## src/rtl/seq_mult_pkg.sv

```systemverilog
// Shared definitions for the shift-and-add multiplier controller.
// Holds the fixed state encoding and the bit-counter width helper.
package seq_mult_pkg;

  typedef enum logic [1:0] {
    ST_IDLE = 2'd0,
    ST_RUN  = 2'd1,
    ST_FIN  = 2'd2
  } state_t;

  // The bit counter only has to reach WIDTH-1, so clog2(WIDTH) bits are enough.
  function automatic int unsigned cntWidth(input int unsigned width);
    return $clog2(width);
  endfunction

endpackage

```

## src/rtl/dff_en_reg.sv

```systemverilog
// Enable-gated D register with asynchronous active-low clear.
// Every piece of state in the multiplier is built from this cell.
module dff_en_reg #(
  parameter int W = 1
) (
  input  logic         CLK,
  input  logic         RST_N,
  input  logic         EN,
  input  logic [W-1:0] D,
  output logic [W-1:0] Q
);

  always_ff @(posedge CLK or negedge RST_N) begin
    if (!RST_N) begin
      Q <= '0;
    end else if (EN) begin
      Q <= D;
    end
  end

endmodule

```

## src/rtl/seq_mult_ctrl.sv

```systemverilog
// Sequential unsigned shift-and-add multiplier with a start/busy/done handshake.
// The controller supplies only enables and next-value muxing to dff_en_reg storage.
module seq_mult_ctrl #(
  parameter int WIDTH = 8
) (
  input  logic               CLK,
  input  logic               RST_N,
  input  logic               START,
  input  logic [WIDTH-1:0]   A,
  input  logic [WIDTH-1:0]   B,
  output logic               BUSY,
  output logic               DONE,
  output logic [2*WIDTH-1:0] P
);

  import seq_mult_pkg::*;

  localparam int PW = 2 * WIDTH;
  localparam int CW = cntWidth(WIDTH);
  localparam logic [CW-1:0] CNT_LAST = CW'(WIDTH - 1);

  logic [1:0]       r_state;
  logic [WIDTH-1:0] r_mcand;
  logic [WIDTH-1:0] r_mplier;
  logic [PW-1:0]    r_acc;
  logic [CW-1:0]    r_cnt;
  logic [PW-1:0]    r_p;

  state_t           w_state;
  logic [1:0]       w_state_d;
  logic             w_op_load;
  logic             w_step;
  logic             w_p_en;
  logic             w_iter_en;
  logic [PW-1:0]    w_partial;
  logic [PW-1:0]    w_acc_next;
  logic [WIDTH-1:0] w_mplier_d;
  logic [PW-1:0]    w_acc_d;
  logic [CW-1:0]    w_cnt_d;

  assign w_state = state_t'(r_state);

  always_comb begin
    w_state_d = r_state;
    w_op_load = 1'b0;
    w_step    = 1'b0;
    w_p_en    = 1'b0;
    case (w_state)
      ST_IDLE: begin
        if (START) begin
          w_op_load = 1'b1;
          w_state_d = ST_RUN;
        end
      end
      ST_RUN: begin
        w_step = 1'b1;
        if (r_cnt == CNT_LAST) begin
          w_p_en    = 1'b1;
          w_state_d = ST_FIN;
        end
      end
      ST_FIN: begin
        // A START seen while finishing starts the next multiply with no idle gap.
        if (START) begin
          w_op_load = 1'b1;
          w_state_d = ST_RUN;
        end else begin
          w_state_d = ST_IDLE;
        end
      end
      default: begin
        w_state_d = ST_IDLE;
      end
    endcase
  end

  always_comb begin
    w_partial  = r_mplier[0] ? ({{WIDTH{1'b0}}, r_mcand} << r_cnt) : '0;
    w_acc_next = r_acc + w_partial;
    w_mplier_d = w_op_load ? B  : (r_mplier >> 1);
    w_acc_d    = w_op_load ? '0 : w_acc_next;
    w_cnt_d    = w_op_load ? '0 : (r_cnt + CW'(1));
    w_iter_en  = w_op_load | w_step;
  end

  dff_en_reg #(.W(2)) u_state_reg (
    .CLK(CLK), .RST_N(RST_N), .EN(1'b1), .D(w_state_d), .Q(r_state)
  );

  dff_en_reg #(.W(WIDTH)) u_mcand_reg (
    .CLK(CLK), .RST_N(RST_N), .EN(w_op_load), .D(A), .Q(r_mcand)
  );

  dff_en_reg #(.W(WIDTH)) u_mplier_reg (
    .CLK(CLK), .RST_N(RST_N), .EN(w_iter_en), .D(w_mplier_d), .Q(r_mplier)
  );

  dff_en_reg #(.W(PW)) u_acc_reg (
    .CLK(CLK), .RST_N(RST_N), .EN(w_iter_en), .D(w_acc_d), .Q(r_acc)
  );

  dff_en_reg #(.W(CW)) u_cnt_reg (
    .CLK(CLK), .RST_N(RST_N), .EN(w_iter_en), .D(w_cnt_d), .Q(r_cnt)
  );

  // The product captures the final sum including the last iteration's partial.
  dff_en_reg #(.W(PW)) u_p_reg (
    .CLK(CLK), .RST_N(RST_N), .EN(w_p_en), .D(w_acc_next), .Q(r_p)
  );

  assign BUSY = (w_state == ST_RUN);
  assign DONE = (w_state == ST_FIN);
  assign P    = r_p;

endmodule
```

## config.mk

```make
export PLATFORM = asap7
export DESIGN_NAME = seq_mult_ctrl
export DESIGN_NICKNAME = d
export VERILOG_FILES = /design/src/rtl/seq_mult_pkg.sv /design/src/rtl/dff_en_reg.sv /design/src/rtl/seq_mult_ctrl.sv
export SDC_FILE = /design/constraint.sdc
export NUM_CORES = 1
export LEC_CHECK = 0
export ABC_AREA = 1
export BUFFER_PORTS_ARGS = -buffer_cell BUFx2_ASAP7_75t_R
export CORE_MARGIN = 2
export CORE_UTILIZATION = 60
export CORNER = WC
export DETAILED_ROUTE_END_ITERATION = 16
export PLACE_DENSITY = 0.92
export SETUP_SLACK_MARGIN = 20.0
export SLEW_MARGIN = 20
export SYNTH_ARGS = -nofsm -noshare
export SYNTH_HDL_FRONTEND = slang
export SYNTH_SLANG_ARGS = --single-unit
```

## constraint.sdc

```tcl
# times in ps, capacitances in fF
create_clock -name CLK -period 666 [get_ports CLK]
set_input_delay 33.3 -clock CLK [delete_from_list [all_inputs] [get_ports CLK]]
set_output_delay 33.3 -clock CLK [all_outputs]
set_load 2 [all_outputs]
```

## asap7_excerpts/config.mk

```make
# Some lines of asap7/config.mk
# A value set with ?= is a default, which the design's own settings replace.
export DONT_USE_CELLS          = *x1p*_ASAP7* *xp*_ASAP7*
export DONT_USE_CELLS          += SDF* ICG*
export MIN_ROUTING_LAYER       ?= M2
export MIN_CLK_ROUTING_LAYER   ?= M4
export MAX_ROUTING_LAYER       ?= M7
```

## asap7_excerpts/tech.lef

```lef
# Some lines of asap7/lef/asap7_tech_1x_201209.lef
LAYER M1
  TYPE ROUTING ;
  DIRECTION VERTICAL ;
  PITCH 0.036 ;
  WIDTH 0.018 ;
END M1
LAYER M2
  TYPE ROUTING ;
  DIRECTION HORIZONTAL ;
  WIDTH 0.018 ;
  PITCH 0.045 0.036 ;
END M2
LAYER M3
  TYPE ROUTING ;
  DIRECTION VERTICAL ;
  PITCH 0.036 ;
  WIDTH 0.018 ;
END M3
LAYER M4
  TYPE ROUTING ;
  DIRECTION HORIZONTAL ;
  PITCH 0.048 ;
  WIDTH 0.024 ;
END M4
LAYER M5
  TYPE ROUTING ;
  DIRECTION VERTICAL ;
  PITCH 0.048 ;
  WIDTH 0.024 ;
END M5
LAYER M6
  TYPE ROUTING ;
  DIRECTION HORIZONTAL ;
  PITCH 0.064 ;
  WIDTH 0.032 ;
END M6
LAYER M7
  TYPE ROUTING ;
  DIRECTION VERTICAL ;
  PITCH 0.064 ;
  WIDTH 0.032 ;
  TYPE ROUTING ;
  DIRECTION VERTICAL ;
END M7
# Some lines of asap7/lef/asap7sc7p5t_28_R_1x_220121a.lef
SITE asap7sc7p5t
  CLASS CORE ;
  SIZE 0.054 BY 0.270 ;
END asap7sc7p5t
```

## asap7_excerpts/setRC.tcl

```tcl
# Some lines of asap7/setRC.tcl
# Resistance in kohm and capacitance in fF, per um of wire. Final timing uses extracted values instead.
set_layer_rc -layer M2 -resistance 4.62311E-02 -capacitance 1.84542E-01
set_layer_rc -layer M3 -resistance 3.63251E-02 -capacitance 1.53955E-01
set_layer_rc -layer M4 -resistance 2.03083E-02 -capacitance 1.89434E-01
set_layer_rc -layer M5 -resistance 1.93005E-02 -capacitance 1.71593E-01
set_layer_rc -layer M6 -resistance 1.18619E-02 -capacitance 1.76146E-01
set_layer_rc -layer M7 -resistance 1.25311E-02 -capacitance 1.47030E-01
set_wire_rc -signal -resistance 3.23151E-02 -capacitance 1.73323E-01
set_wire_rc -clock -resistance 5.13971E-02 -capacitance 1.44549E-01
```

## asap7_excerpts/cells.lib

```liberty
/* Parts of the Liberty data used for synthesis and timing (excerpt, values as in the source).
   Cells: for some kinds of gate, the type with the most total area after synthesis (run 1). It also
   covers part of the worst setup path after synthesis (run 1). Some of that path's arcs have their
   delay table, in full. Further tables are examples, with their first few index points only. Units
   and nominal conditions, the same in each file, are given once. Everything else is left out. */
/* asap7/lib/NLDM/asap7sc7p5t_AO_RVT_SS_nldm_211120.lib.gz */
library (asap7sc7p5t_AO_RVT_SS_nldm_211120) {
  delay_model : table_lookup;
  capacitive_load_unit (1,ff);
  leakage_power_unit : "1pW";
  time_unit : "1ps";
  voltage_unit : "1V";
  nom_temperature : 100;
  nom_voltage : 0.63;
  operating_conditions (PVT_0P63V_100C) {
    process : 1;
    temperature : 100;
    voltage : 0.63;
  }
  cell (AOI21x1_ASAP7_75t_R) {
    area : 0.11664;
    leakage_power () {
      value : 1808.77;
    }
    pin (Y) {
      direction : output;
      function : "(!A1 * !B) + (!A2 * !B)";
    }
    pin (A1) {
      direction : input;
      capacitance : 1.02945;
    }
    pin (A2) {
      direction : input;
      capacitance : 0.885352;
    }
    pin (B) {
      direction : input;
      capacitance : 1.06635;
    }
  }
}
/* asap7/lib/NLDM/asap7sc7p5t_INVBUF_RVT_SS_nldm_220122.lib.gz */
library (asap7sc7p5t_INVBUF_RVT_SS_nldm_211120) {
  lu_table_template (delay_template_7x7_x1) {
    variable_1 : input_net_transition;
    variable_2 : total_output_net_capacitance;
  }
  cell (INVx1_ASAP7_75t_R) {
    area : 0.04374;
    pin (Y) {
      direction : output;
      function : "!A";
      timing () {
        related_pin : "A";
        timing_sense : negative_unate;
        timing_type : combinational;
        cell_rise (delay_template_7x7_x1) {
          index_1 ("5, 10, 20, 40, 80, 160, 320");
          index_2 ("0.72, 1.44, 2.88, 5.76, 11.52, 23.04, 46.08");
          values ( \
            "9.93603, 14.6233, 23.8787, 42.3144, 79.1168, 152.711, 299.817", \
            "11.7055, 16.4251, 25.6911, 44.1006, 80.8881, 154.471, 301.598", \
            "15.21, 20.0288, 29.3156, 47.7034, 84.4857, 158.116, 305.027", \
            "20.1677, 26.8262, 36.9058, 55.3468, 92.0173, 165.379, 312.396", \
            "26.7299, 36.0015, 49.924, 70.5385, 107.323, 180.453, 327.172", \
            "35.0102, 47.861, 67.3146, 96.2208, 137.845, 211.234, 357.597", \
            "45.5214, 63.2034, 89.6068, 130.32, 188.379, 272.288, 419.513" \
          );
        }
      }
    }
    pin (A) {
      direction : input;
      capacitance : 0.578766;
    }
  }
}
/* asap7/lib/NLDM/asap7sc7p5t_OA_RVT_SS_nldm_211120.lib.gz */
library (asap7sc7p5t_OA_RVT_SS_nldm_211120) {
  lu_table_template (delay_template_7x7_x1) {
    variable_1 : input_net_transition;
    variable_2 : total_output_net_capacitance;
  }
  cell (OAI21x1_ASAP7_75t_R) {
    area : 0.11664;
    leakage_power () {
      value : 1909.21;
    }
    pin (Y) {
      direction : output;
      function : "(!A1 * !A2) + (!B)";
      timing () {
        related_pin : "A2";
        timing_sense : negative_unate;
        timing_type : combinational;
        cell_rise (delay_template_7x7_x1) {
          index_1 ("5, 10, 20, 40, 80, 160, 320");
          index_2 ("0.72, 1.44, 2.88, 5.76, 11.52, 23.04, 46.08");
          values ( \
            "15.0176, 19.6374, 28.8024, 47.0691, 83.5024, 156.346, 302.021", \
            "16.3733, 20.9956, 30.1969, 48.4706, 84.9119, 157.78, 303.42", \
            "18.913, 23.5581, 32.7193, 51.0865, 87.5827, 160.341, 305.983", \
            "23.016, 28.2691, 37.8724, 56.1437, 92.663, 165.4, 311.097", \
            "28.5238, 35.1494, 46.5346, 66.335, 102.907, 175.657, 321.127", \
            "35.9965, 44.2445, 58.6975, 82.664, 122.738, 195.824, 341.827", \
            "45.8572, 56.72, 75.1071, 105.351, 154.094, 237.068, 381.341" \
          );
        }
      }
    }
    pin (A1) {
      direction : input;
      capacitance : 1.02824;
    }
    pin (A2) {
      direction : input;
      capacitance : 0.874367;
    }
    pin (B) {
      direction : input;
      capacitance : 1.16756;
    }
  }
}
/* asap7/lib/NLDM/asap7sc7p5t_SEQ_RVT_SS_nldm_220123.lib */
library (asap7sc7p5t_SEQ_RVT_SS_nldm_220123) {
  power_lut_template (passive_power_template_7x1) {
    variable_1 : input_transition_time;
  }
  cell (DFFASRHQNx1_ASAP7_75t_R) {
    area : 0.37908;
    leakage_power () {
      value : 4004.39;
    }
    pin (QN) {
      direction : output;
      function : "IQN";
    }
    pin (CLK) {
      direction : input;
      capacitance : 0.433982;
      internal_power () {
        when : "(!D * !RESETN * !SETN * !QN)";
        rise_power (passive_power_template_7x1) {
          index_1 ("5, 10");
          values ( \
            "0.212268, 0.210696" \
          );
        }
      }
    }
    pin (D) {
      direction : input;
      capacitance : 0.527811;
    }
    pin (RESETN) {
      direction : input;
      capacitance : 0.704025;
    }
    pin (SETN) {
      direction : input;
      capacitance : 1.02641;
    }
    ff (IQN,IQNN) {
      clear : "!SETN";
      clocked_on : "CLK";
      next_state : "!D";
      preset : "!RESETN";
    }
  }
}
/* asap7/lib/NLDM/asap7sc7p5t_SIMPLE_RVT_SS_nldm_211120.lib.gz */
library (asap7sc7p5t_SIMPLE_RVT_SS_nldm_211120) {
  lu_table_template (delay_template_7x7_x1) {
    variable_1 : input_net_transition;
    variable_2 : total_output_net_capacitance;
  }
  cell (NOR2x1_ASAP7_75t_R) {
    area : 0.08748;
    leakage_power () {
      value : 1352.53;
    }
    pin (Y) {
      direction : output;
      function : "(!A * !B)";
      timing () {
        related_pin : "B";
        timing_sense : negative_unate;
        timing_type : combinational;
        cell_fall (delay_template_7x7_x1) {
          index_1 ("5, 10, 20, 40, 80, 160, 320");
          index_2 ("0.72, 1.44, 2.88, 5.76, 11.52, 23.04, 46.08");
          values ( \
            "10.1934, 13.9223, 20.9734, 34.9962, 62.8774, 118.555, 229.875", \
            "11.8605, 15.5936, 22.746, 36.7519, 64.6009, 120.45, 231.687", \
            "15.4593, 19.281, 26.4083, 40.5106, 68.3756, 124.102, 235.211", \
            "20.5977, 25.8017, 33.9297, 48.0459, 75.9674, 131.651, 242.712", \
            "27.8939, 35.2207, 46.3748, 63.4005, 91.3216, 146.939, 257.706", \
            "38.4387, 48.4326, 64.1508, 87.6635, 122.453, 178.686, 287.481", \
            "53.7454, 67.3051, 89.0294, 120.683, 169.392, 239.551, 352.34" \
          );
        }
      }
    }
    pin (A) {
      direction : input;
      capacitance : 0.940205;
    }
    pin (B) {
      direction : input;
      capacitance : 0.955654;
    }
  }
}
```

Cells and area after synthesis (run 1), for the excerpt's cell types --
Cells by type:
- DFFASRHQNx1 | count 53, area 20.091 um^2
- OAI21x1 | count 56, area 6.532 um^2
- AOI21x1 | count 43, area 5.016 um^2
- NOR2x1 | count 50, area 4.374 um^2
- INVx1 | count 84, area 3.674 um^2
- other types (29) | count 217, area 23.824 um^2
- all cells | count 503, area 63.510 um^2

Slew, load and delay along the worst setup path after synthesis (run 1) --
OpenSTA, ideal clock, no wires.
Start of the path: path type register -> register, clock arrival at the launching flip-flop 0.0 ps
Arcs:
- DFFASRHQNx1 | timing arc CLK to QN, edge in and out rise to fall, input slew 0.0 ps, load capacitance 4.31 fF, cell delay 112.3 ps
- NOR2x2 | timing arc B to Y, edge in and out fall to rise, input slew 73.5 ps, load capacitance 9.16 fF, cell delay 58.0 ps
- INVx2 | timing arc A to Y, edge in and out rise to fall, input slew 81.9 ps, load capacitance 7.33 fF, cell delay 48.5 ps
- AOI21x1 | timing arc B to Y, edge in and out fall to rise, input slew 53.5 ps, load capacitance 1.83 fF, cell delay 36.0 ps
- NOR2x1 | timing arc B to Y, edge in and out rise to fall, input slew 45.9 ps, load capacitance 2.76 fF, cell delay 35.0 ps
- XOR2x2 | timing arc A to Y, edge in and out fall to fall, input slew 40.5 ps, load capacitance 1.78 fF, cell delay 51.9 ps
- NAND2x1 | timing arc A to Y, edge in and out fall to rise, input slew 21.7 ps, load capacitance 3.14 fF, cell delay 36.8 ps
- NOR3x1 | timing arc A to Y, edge in and out rise to fall, input slew 55.6 ps, load capacitance 1.75 fF, cell delay 33.6 ps
- INVx1 | timing arc A to Y, edge in and out fall to rise, input slew 36.3 ps, load capacitance 0.91 fF, cell delay 20.9 ps
- NOR2x1 | timing arc A to Y, edge in and out rise to fall, input slew 24.3 ps, load capacitance 0.87 fF, cell delay 19.6 ps
- OAI21x1 | timing arc A2 to Y, edge in and out fall to rise, input slew 24.5 ps, load capacitance 0.92 fF, cell delay 21.2 ps
- NAND2x1 | timing arc A to Y, edge in and out rise to fall, input slew 27.1 ps, load capacitance 1.76 fF, cell delay 21.1 ps
- OAI21x1 | timing arc A2 to Y, edge in and out fall to rise, input slew 26.2 ps, load capacitance 0.53 fF, cell delay 18.9 ps
End of the path: arrival 513.9 ps, data required time 624.8 ps, setup slack 110.9 ps

==> results of run 1 <==
-- what timing repair did --
action,4_1_cts,5_1_grt
hold buffers,35,2
setup buffers,0,1
setup endpoints to repair,0,9
endpoints found under the hold margin,33,1
resized for setup,0,1
-- metrics by stage --
step | cell area (µm²) | hold slack [ps]
2_1_floorplan | 65.8 | 5.05
3_3_place_gp | 69.1 | 57.6
3_5_place_dp | 69.1 | 58.4
4_1_cts | 72.6 | 2.10
5_1_grt | 72.9 | 8.50
6_report | 72.9 | 6.68
-- state kept, by name, indices dropped and copies added (netlist names) --
register / flops
u_cnt_reg.Q: 3
u_acc_reg.Q: 16
u_mplier_reg.Q: 8
u_mcand_reg.Q: 8
u_p_reg.Q: 16
u_state_reg.Q: 2
-- power breakdown --
| group | internal, mW | switching, mW |
|---|---|---|
| logic | 0.140 | 0.226 |
| registers | 0.118 | 0.0283 |
| clock network | 0.0128 | 0.0258 |
-- metal layers --
layer | part of all wire (%) | GRT usage, %
M6 | 0 | 0
M5 | 2.8 | 1.55
M3 | 54 | 16.9
M7 | 0.16 | 0.167
M4 | 9.5 | 1.82
M2 | 33 | 15.5
-- worst max path at each step --
stage,start,to,slack [ps]
after detailed placement,u_cnt_reg.Q[1],u_acc_reg.Q[15],37
after global placement,u_cnt_reg.Q[1],u_acc_reg.Q[15],50
after global routing,u_cnt_reg.Q[1],u_acc_reg.Q[15],21
final,u_mplier_reg.Q[0],u_acc_reg.Q[14],42
after floorplan,u_mplier_reg.Q[0],u_acc_reg.Q[15],111
after CTS,u_cnt_reg.Q[1],u_acc_reg.Q[15],26
-- synth_stat cells, drive strengths merged --
master and count:
INV 98, NOR2 62, OAI21 56, DFFASRHQN 53
NAND2 53, AOI21 43, BUF 23, AND3 22
AO21 21, XOR2 20, AND2 8, AO32 8
NAND3 8, AO221 7, MAJ 4, NOR3 4
OA21 4, OR3 3, OAI22 2, AO22 1
AOI22 1, TIEHI 1, XNOR2 1
-- layout by cell type (no fill, tap or decap), types with 2 or more instances in the layout --
master and instances:
XOR2x2 15, NOR2x2 12, BUFx6f 2, INVx1 84
AND2x2 8, INVx3 2, NAND2x2 10, INVx2 11
TIEHIx1 53, NAND3x1 7, AND3x1 22, BUFx2 83
DFFASRHQNx1 53, AO21x1 19, NAND2x1 43, NOR2x1 50
OA21x2 4, OR3x1 3, AOI21x1 43, OAI21x1 56
NOR3x1 4, AO221x1 7, AO32x1 8, AO21x2 2
MAJx2 4, OAI22x1 2, XOR2x1 5
-- logic make-up after synthesis --
| family | share of synthesized area [%] |
|---|---|
| AO/OA/AOI/OAI | 25.7 |
| XOR/XNOR | 5.42 |
| adder cells (fa/ha/maj) | 0.826 |
| buffers and inverters | 10.7 |
| flip-flops | 31.6 |
| other | 0.0689 |
| AND/OR/NAND/NOR | 25.6 |
-- area by class of cell --
cell class                 instances  area, µm²
inverter                          98       4.62
fill                             503       29.0
sequential                        53       20.1
timing repair buffer              82       6.18
tap                               74       2.16
tie                               53       2.32
clock inverter                     2      0.394
clock buffer                       6      0.569
multi-input combinational        328       36.6
-- worst max-delay path, stage by stage, from the launching register on --
cell         delay [ps]
DFFASRHQNx1         142
NOR2x2               60
INVx3                45
AOI21x1              52
NOR2x1               37
NOR2x1               32
NOR2x1               32
NOR2x1               33
AOI21x1              39
INVx1                25
NAND2x1              19
NAND3x1              22
NAND2x1              25
OAI21x1              20
==> run_results.csv, run 1 <==
group,metric,value,unit
finish,final_util,71.5,%
critical_path,setup.worst_path.start_class,"register",
floorplan,die-area,204,µm²
drt,ant_nets,0,
grt,grt_max_degree,37,
power,worst_ir_drop_vdd,0.00277,V
sta,tightestPinTransition,185,ps
drt,dr_wl_m3,681,µm
drt,wl_per_cell,1.81,µm
sta,finalSetupViolCount,0,
sta,tns,0,ps
drt,wirelength,1.26,mm
outcome,status,"finished clean",
sta,finalCritPeriodShare,93.7,%
sta,slew_headroom,42.2,%
finish,antenna_cells,0,
drt,drt_iter0_drc,77,
drt,drt_pre_antenna_iters,4,
yosys,netlist_instances,503,
sta,hold_viol_final,0,
sta,setup_slack,41.7,ps
cts,cts_buffers,5,
floorplan,core,102,µm²
grt,grt_pass1_wl,2.09,mm
cts,cts_tree,"built",
drt,routedLengthm2,417,µm
finish,stdcell_count,696,
floorplan,rows,37,
placement,gp_congestion,0.589,
grt,grt_pass1_vias,4408,
yosys,syn_area,63.5,µm²
sta,fin_worst_skew,12.9,ps
critical_path,path_max_fanout,8,
grt,grt_use_total,7.49,%
placement,post-place-ws,37.3,ps
critical_path,crit_arrival,683,ps
run,maxCapViolCount,0,
sta,finalMaxSlewViolations,0,
power,p_leak,714,nW
critical_path,crit_required,725,ps
placement,place_inst,650,
yosys,ys_seq_area_share,31.6,%
cts,cts_buffer_depth,2,
power,powerDensity,7560,mW/mm²
floorplan,initial_utilization,62.3,%
placement,io_buffers,36,
critical_path,critical_path_class,"reg2reg",
yosys,synth_top_cell_by_area,"DFFASRHQNx1",
cts,clock-sinks,53,
cts,clk_pin_slew,85,ps
finish,area_growth,14.8,%
yosys,synth_cell_types,34,
drt,vias,4602,
floorplan,num_io_pins,37,
cts,htreeDepth,2,
sta,period_minus_slack,624,ps
critical_path,r2r_cells,13,
hold_path,min_path_type,"in2async",
yosys,synth_seq_cells,53,
placement,dp_hpwl,1.02,mm
cts,cts_root_buf,"BUFx2",
critical_path,worstReg2RegStart,"u_mplier_reg.Q[0]",
drt,viasPerCell,6.61,
yosys,yosys_warnings,1,
finish,drive_gt1_share,25.9,%
critical_path,r2r_slack,42,ps
sta,max_freq,1600,MHz
sta,rsz0062_at_grt,"no",
critical_path,end_kind,"register",
drt,drc_errors,0,
drt,dr_wl_m4,119,µm
floorplan,die_h,14.3,µm
yosys,synth_top_area_share,31.6,%
power,p_total,0.552,mW
cts,clk_latency,94,ps
finish,finalNetCount,640,
floorplan,die_w,14.3,µm
critical_path,timing.rr.end,"u_acc_reg.Q[14]",
yosys,synth_area_leaders,"DFFASRHQNx1 32%, OAI21x1 10%, AOI21x1 7.9%",
yosys,avgSynthCellArea,0.126,µm²
grt,grt_overflow_total,0,
No activity file was read; power rests on OpenSTA's default activity.
==> run 2: changes to the inputs <==
CORE_UTILIZATION = 55   (was 60)
CTS_BUF_LIST = BUFx4_ASAP7_75t_R   (was unset)
PLACE_DENSITY = 0.87   (was 0.92)
==> run 2 against run 1 <==
  * Cell count down 1.9%
  * Non-clock buffer count shrank 17
  * Clock power about the same
  * Die area is 6.5% higher
  * Fmax increased by 1.6%
  * Clock skew down 6.5 ps
  * Count of clock-buffer cells in the layout is the same
  * Wire length is 4.0% lower
  * Largest cell class unchanged
  * Largest power group unchanged
==> run_results.csv, run 2 (same netlist as run 1, synthesis figures left out) <==
group,metric,value,unit
placement,dp_hpwl,988,µm
floorplan,core,113,µm²
sta,period_minus_slack,615,ps
finish,final_cell_mix,"84 x INVx1, 62 x BUFx2, 56 x OAI21x1",
drt,drt_iter0_drc,72,
cts,cts_buffer_depth,2,
critical_path,r2r_cells,16,
placement,io_buffers,36,
floorplan,die_h,14.7,µm
critical_path,path_max_fanout,19,
finish,area_growth,12.7,%
drt,drc_errors,0,
grt,grt_pass1_vias,4290,
power,powerDensity,7640,mW/mm²
power,worst_ir_drop_vdd,0.00311,V
critical_path,critical_path_class,"reg2reg",
cts,clk_pin_slew,45,ps
placement,post-place-ws,35.7,ps
cts,cts_tree,"built",
critical_path,crit_path_start,"u_cnt_reg.Q[0]",
hold_path,min_path_type,"in2reg",
sta,finalCritPeriodShare,92.3,%
drt,wl_per_cell,1.77,µm
finish,antenna_cells,0,
finish,finalNetCount,623,
floorplan,num_io_pins,37,
critical_path,endpoint,"u_acc_reg.Q[13]",
cts,cts_root_buf,"BUFx4",
floorplan,initial_utilization,56.4,%
drt,dr_wl_m3,642,µm
cts,cts_buffers,5,
drt,wirelength,1.21,mm
sta,tightestPinTransition,189,ps
critical_path,setup.worst_path.start_class,"register",
drt,routedLengthm2,427,µm
sta,finalMaxSlewViolations,0,
power,p_leak,689,nW
finish,reg_top3,"u_acc_reg.Q: 16 flops, u_p_reg.Q: 16 flops",
critical_path,r2r_slack,51,ps
critical_path,crit_arrival,669,ps
drt,vias,4505,
drt,ant_nets,0,
critical_path,end_kind,"register",
sta,setup_slack,51.3,ps
critical_path,crit_required,720,ps
sta,hold_viol_final,0,
placement,gp_congestion,0.585,
cts,clock-sinks,53,
sta,slew_headroom,40.9,%
placement,placed_area,69.2,µm²
sta,finalSetupViolCount,0,
sta,rsz0062_at_grt,"no",
grt,grt_max_degree,27,
grt,grt_use_total,6.90,%
finish,fin_area,71.6,µm²
critical_path,timing.rr.end,"u_acc_reg.Q[13]",
floorplan,die-area,217,µm²
grt,grt_pass1_wl,1.99,mm
drt,viasPerCell,6.60,
critical_path,worstReg2RegStart,"u_cnt_reg.Q[0]",
grt,grt_overflow_total,0,
sta,max_freq,1630,MHz
sta,tns,0,ps
drt,drt_pre_antenna_iters,4,
cts,htreeDepth,2,
floorplan,rows,39,
finish,mostFrequentLayoutCell,"INVx1",
run,maxCapViolCount,0,
cts,clk_latency,87,ps
floorplan,die_w,14.7,µm
sta,fin_worst_skew,6.40,ps
drt,dr_wl_m4,115,µm
outcome,status,"finished clean",
finish,drive_gt1_share,23.8,%
run 2: cell types whose count changed in the layout (fill, tap and decap cells not counted), sizes merged:
cell     change
BUF         -17
INV          +1
CKINVDC      -1
run 2: final cells by class:
| type | instances | area (µm²) |
|---|---|---|
| clock buffer | 6 | 0.612 |
| clock inverter | 2 | 0.175 |
| fill | 594 | 41.0 |
| inverter | 98 | 4.62 |
| multi-input combinational | 328 | 36.6 |
| sequential | 53 | 20.1 |
| tap | 78 | 2.27 |
| tie | 53 | 2.32 |
| timing repair buffer | 65 | 4.90 |
run 2: worst min path at each step:
stage / from / end / depth (start not counted)
floorplan: RST_N / u_acc_reg.Q[0] / 0
global placement: B[7] / u_mplier_reg.Q[7] / 2
detailed placement: B[7] / u_mplier_reg.Q[7] / 2
CTS: B[5] / u_mplier_reg.Q[5] / 3
global route: B[2] / u_mplier_reg.Q[2] / 3
finish: B[5] / u_mplier_reg.Q[5] / 3
run 2: power by group:
group / switching (mW) / internal, mW / total, mW
logic: 0.225 / 0.137 / 0.363
registers: 0.0278 / 0.118 / 0.146
clock network: 0.0243 / 0.0140 / 0.0383
run 2: worst max-delay path: stages, from the launching register on:
cell and delay, ps:
DFFASRHQNx1 106, BUFx6f 57, INVx8 30, NOR2x1 28, OAI21x1 35, AOI21x1 28, NOR2x1 37, NAND2x2 26
NAND2x2 34, NOR2x2 30, NAND2x1 25, NOR2x1 23, NAND2x1 28, INVx1 22, OAI21x1 21, NAND2x1 22
OAI21x1 21
run 2: routing by layer:
layer	part of all wire, %	vias to the layer above	track usage (%)
M4	9.5	27	2.18
M2	35	2494	14.4
M5	1.7	0	1.03
M1	-	1746	-
M3	53	238	15.5
M7	0	-	0
M6	0	0	0
run 2: through the flow:
stage	power (mW)	hold WS, ps	utilization [%]	std cells
floorplan	0.474	5.05	-	555
global placement	0.501	76.1	61.5	654
detailed placement	0.507	77.3	61.5	654
CTS	0.546	3.59	63.5	682
global route	0.570	0.260	63.6	683
finish	0.547	4.78	63.6	683
run 2: what timing repair did:
action / CTS / global route
gates resized for setup: 0 / 1
hold buffers: 20 / 0
hold endpoints to repair: 43 / 0
setup buffers: 0 / 1
setup endpoints to repair: 0 / 8
==> run 3: changes to the inputs <==
clock period = 730 ps   (was 666 ps; I/O delays follow)
==> run 3 against run 2 <==
  * Register-to-register slack improved by 29 ps
  * Non-clock buffer count decreased by 3
  * Total power decreased by 9.1%
  * Global-route usage increased by 0.22 points
  * Sequential share of layout area increased by 0.052 points
  * Sequential power decreased by 7%
  * Count of clock-buffer cells in the layout decreased by 1
  * Critical endpoint is now u_acc_reg.Q[14]
  * Via count decreased by 1.4%
  * Cell area decreased by 0.18%
==> run_results.csv, run 3 (same netlist as run 1, synthesis figures left out) <==
group,metric,value,unit
finish,mostFrequentLayoutCell,"INVx1",
floorplan,die_w,14.7,µm
cts,cts_root_buf,"BUFx4",
critical_path,crit_required,784,ps
cts,clk_latency,88,ps
floorplan,core,113,µm²
hold_path,min_path_type,"in2reg",
floorplan,num_io_pins,37,
grt,grt_pass1_wl,2.07,mm
finish,antenna_cells,0,
placement,io_buffers,36,
drt,drt_iter0_drc,148,
critical_path,crit_arrival,703,ps
finish,final_cell_mix,"84 x INVx1, 61 x BUFx2, 56 x OAI21x1",
critical_path,critical_path_class,"reg2reg",
cts,cts_buffer_depth,2,
sta,finalMaxSlewViolations,0,
grt,grt_use_total,7.12,%
grt,grt_overflow_total,0,
sta,period_minus_slack,650,ps
sta,rsz0062_at_grt,"no",
drt,ant_nets,0,
drt,viasPerCell,6.54,
cts,cts_setup_buffers,0,
floorplan,die-area,217,µm²
finish,area_growth,12.5,%
critical_path,path_max_fanout,17,
finish,finalNetCount,620,
sta,finalCritPeriodShare,89.0,%
sta,finalSetupViolCount,0,
cts,cts_buffers,5,
drt,vias,4444,
sta,tns,0,ps
drt,wirelength,1.23,mm
sta,tightestPinTransition,213,ps
critical_path,end_kind,"register",
drt,wl_per_cell,1.81,µm
floorplan,initial_utilization,56.4,%
power,p_leak,681,nW
cts,ctsResizeCount,0,
drt,drc_errors,0,
grt,grt_max_degree,30,
floorplan,rows,39,
floorplan,die_h,14.7,µm
sta,max_freq,1540,MHz
sta,fin_worst_skew,7.16,ps
cts,htreeDepth,2,
outcome,status,"finished clean",
sta,hold_viol_final,0,
placement,dp_hpwl,1.01,mm
finish,drive_gt1_share,23.4,%
cts,clock-sinks,53,
sta,slew_headroom,33.6,%
placement,gp_congestion,0.604,
grt,grt_pass1_vias,4345,
finish,reg_top3,"u_acc_reg.Q: 16 flops, u_p_reg.Q: 16 flops",
cts,clk_pin_slew,48,ps
drt,drt_pre_antenna_iters,4,
power,worst_ir_drop_vdd,0.00296,V
run,maxCapViolCount,0,
critical_path,setup.worst_path.start_class,"register",
sta,holdWs,5.94,ps
cts,cts_hold_buf,19,
power,powerDensity,6960,mW/mm²
cts,cts_tree,"built",
[run 3: metal layers]
metal	up-vias	wire, µm	global-route usage, %
M2	2389	423	15.4
M7	-	0	0
M1	1740	-	-
M6	0	0	0
M3	278	658	15.7
M4	37	121	1.96
M5	0	28	1.26
[run 3: through the flow]
stage	area [µm²]	cells	util [%]	power, mW	setup slack, ps
2_1_floorplan	65.8	555	-	0.432	175
3_3_place_gp	69.1	653	61.4	0.458	99.4
3_5_place_dp	69.1	653	61.4	0.464	91.4
4_1_cts	71.5	680	63.5	0.499	81.7
5_1_grt	71.5	680	63.5	0.520	58.4
6_report	71.5	680	63.5	0.498	80.3
[run 3: power breakdown]
part           internal [mW]  leakage [nW]  total (mW)  switching (mW)
logic                  0.124           550       0.327           0.202
registers              0.107           119       0.136          0.0288
clock network         0.0114          11.9      0.0342          0.0227
total                  0.243           681       0.498           0.254
[run 3: worst paths after layout]
| path | slack, ps | endpoint | cells after the start | from |
|---|---|---|---|---|
| min in group asynchronous | 17 | u_p_reg.Q[11] | 3 | RST_N |
| max reg2reg | 80 | u_acc_reg.Q[14] | 15 | u_cnt_reg.Q[0] |
| max | 80 | u_acc_reg.Q[14] | 15 | u_cnt_reg.Q[0] |
| min reg2reg | 85 | u_p_reg.Q[8] | 1 | u_p_reg.Q[8] |
| max in group asynchronous | 650 | u_mcand_reg.Q[5] | 3 | RST_N |
| min | 6 | u_mplier_reg.Q[5] | 3 | B[5] |
[run 3: final cells by class]
type	instances	area (µm²)
repair buffers	62	4.59
tie cells	53	2.32
clock buffers	5	0.510
flip-flops and latches	53	20.1
fillers	594	41.1
inverters	98	4.62
multi-input cells	328	36.6
clock inverters	3	0.452
well taps	78	2.27
[run 3: worst max-delay path, cell delays in order (launching register included)]
cell         delay [ps]
DFFASRHQNx1         134
BUFx6f               65
NOR2x1               48
NAND2x1              49
NOR2x1               36
INVx2                29
NAND3x2              23
NAND2x2              39
NAND2x2              31
NOR2x2               29
INVx2                19
NOR2x1               18
NAND2x1              18
NAND3x1              22
NAND2x1              27
OAI21x1              21
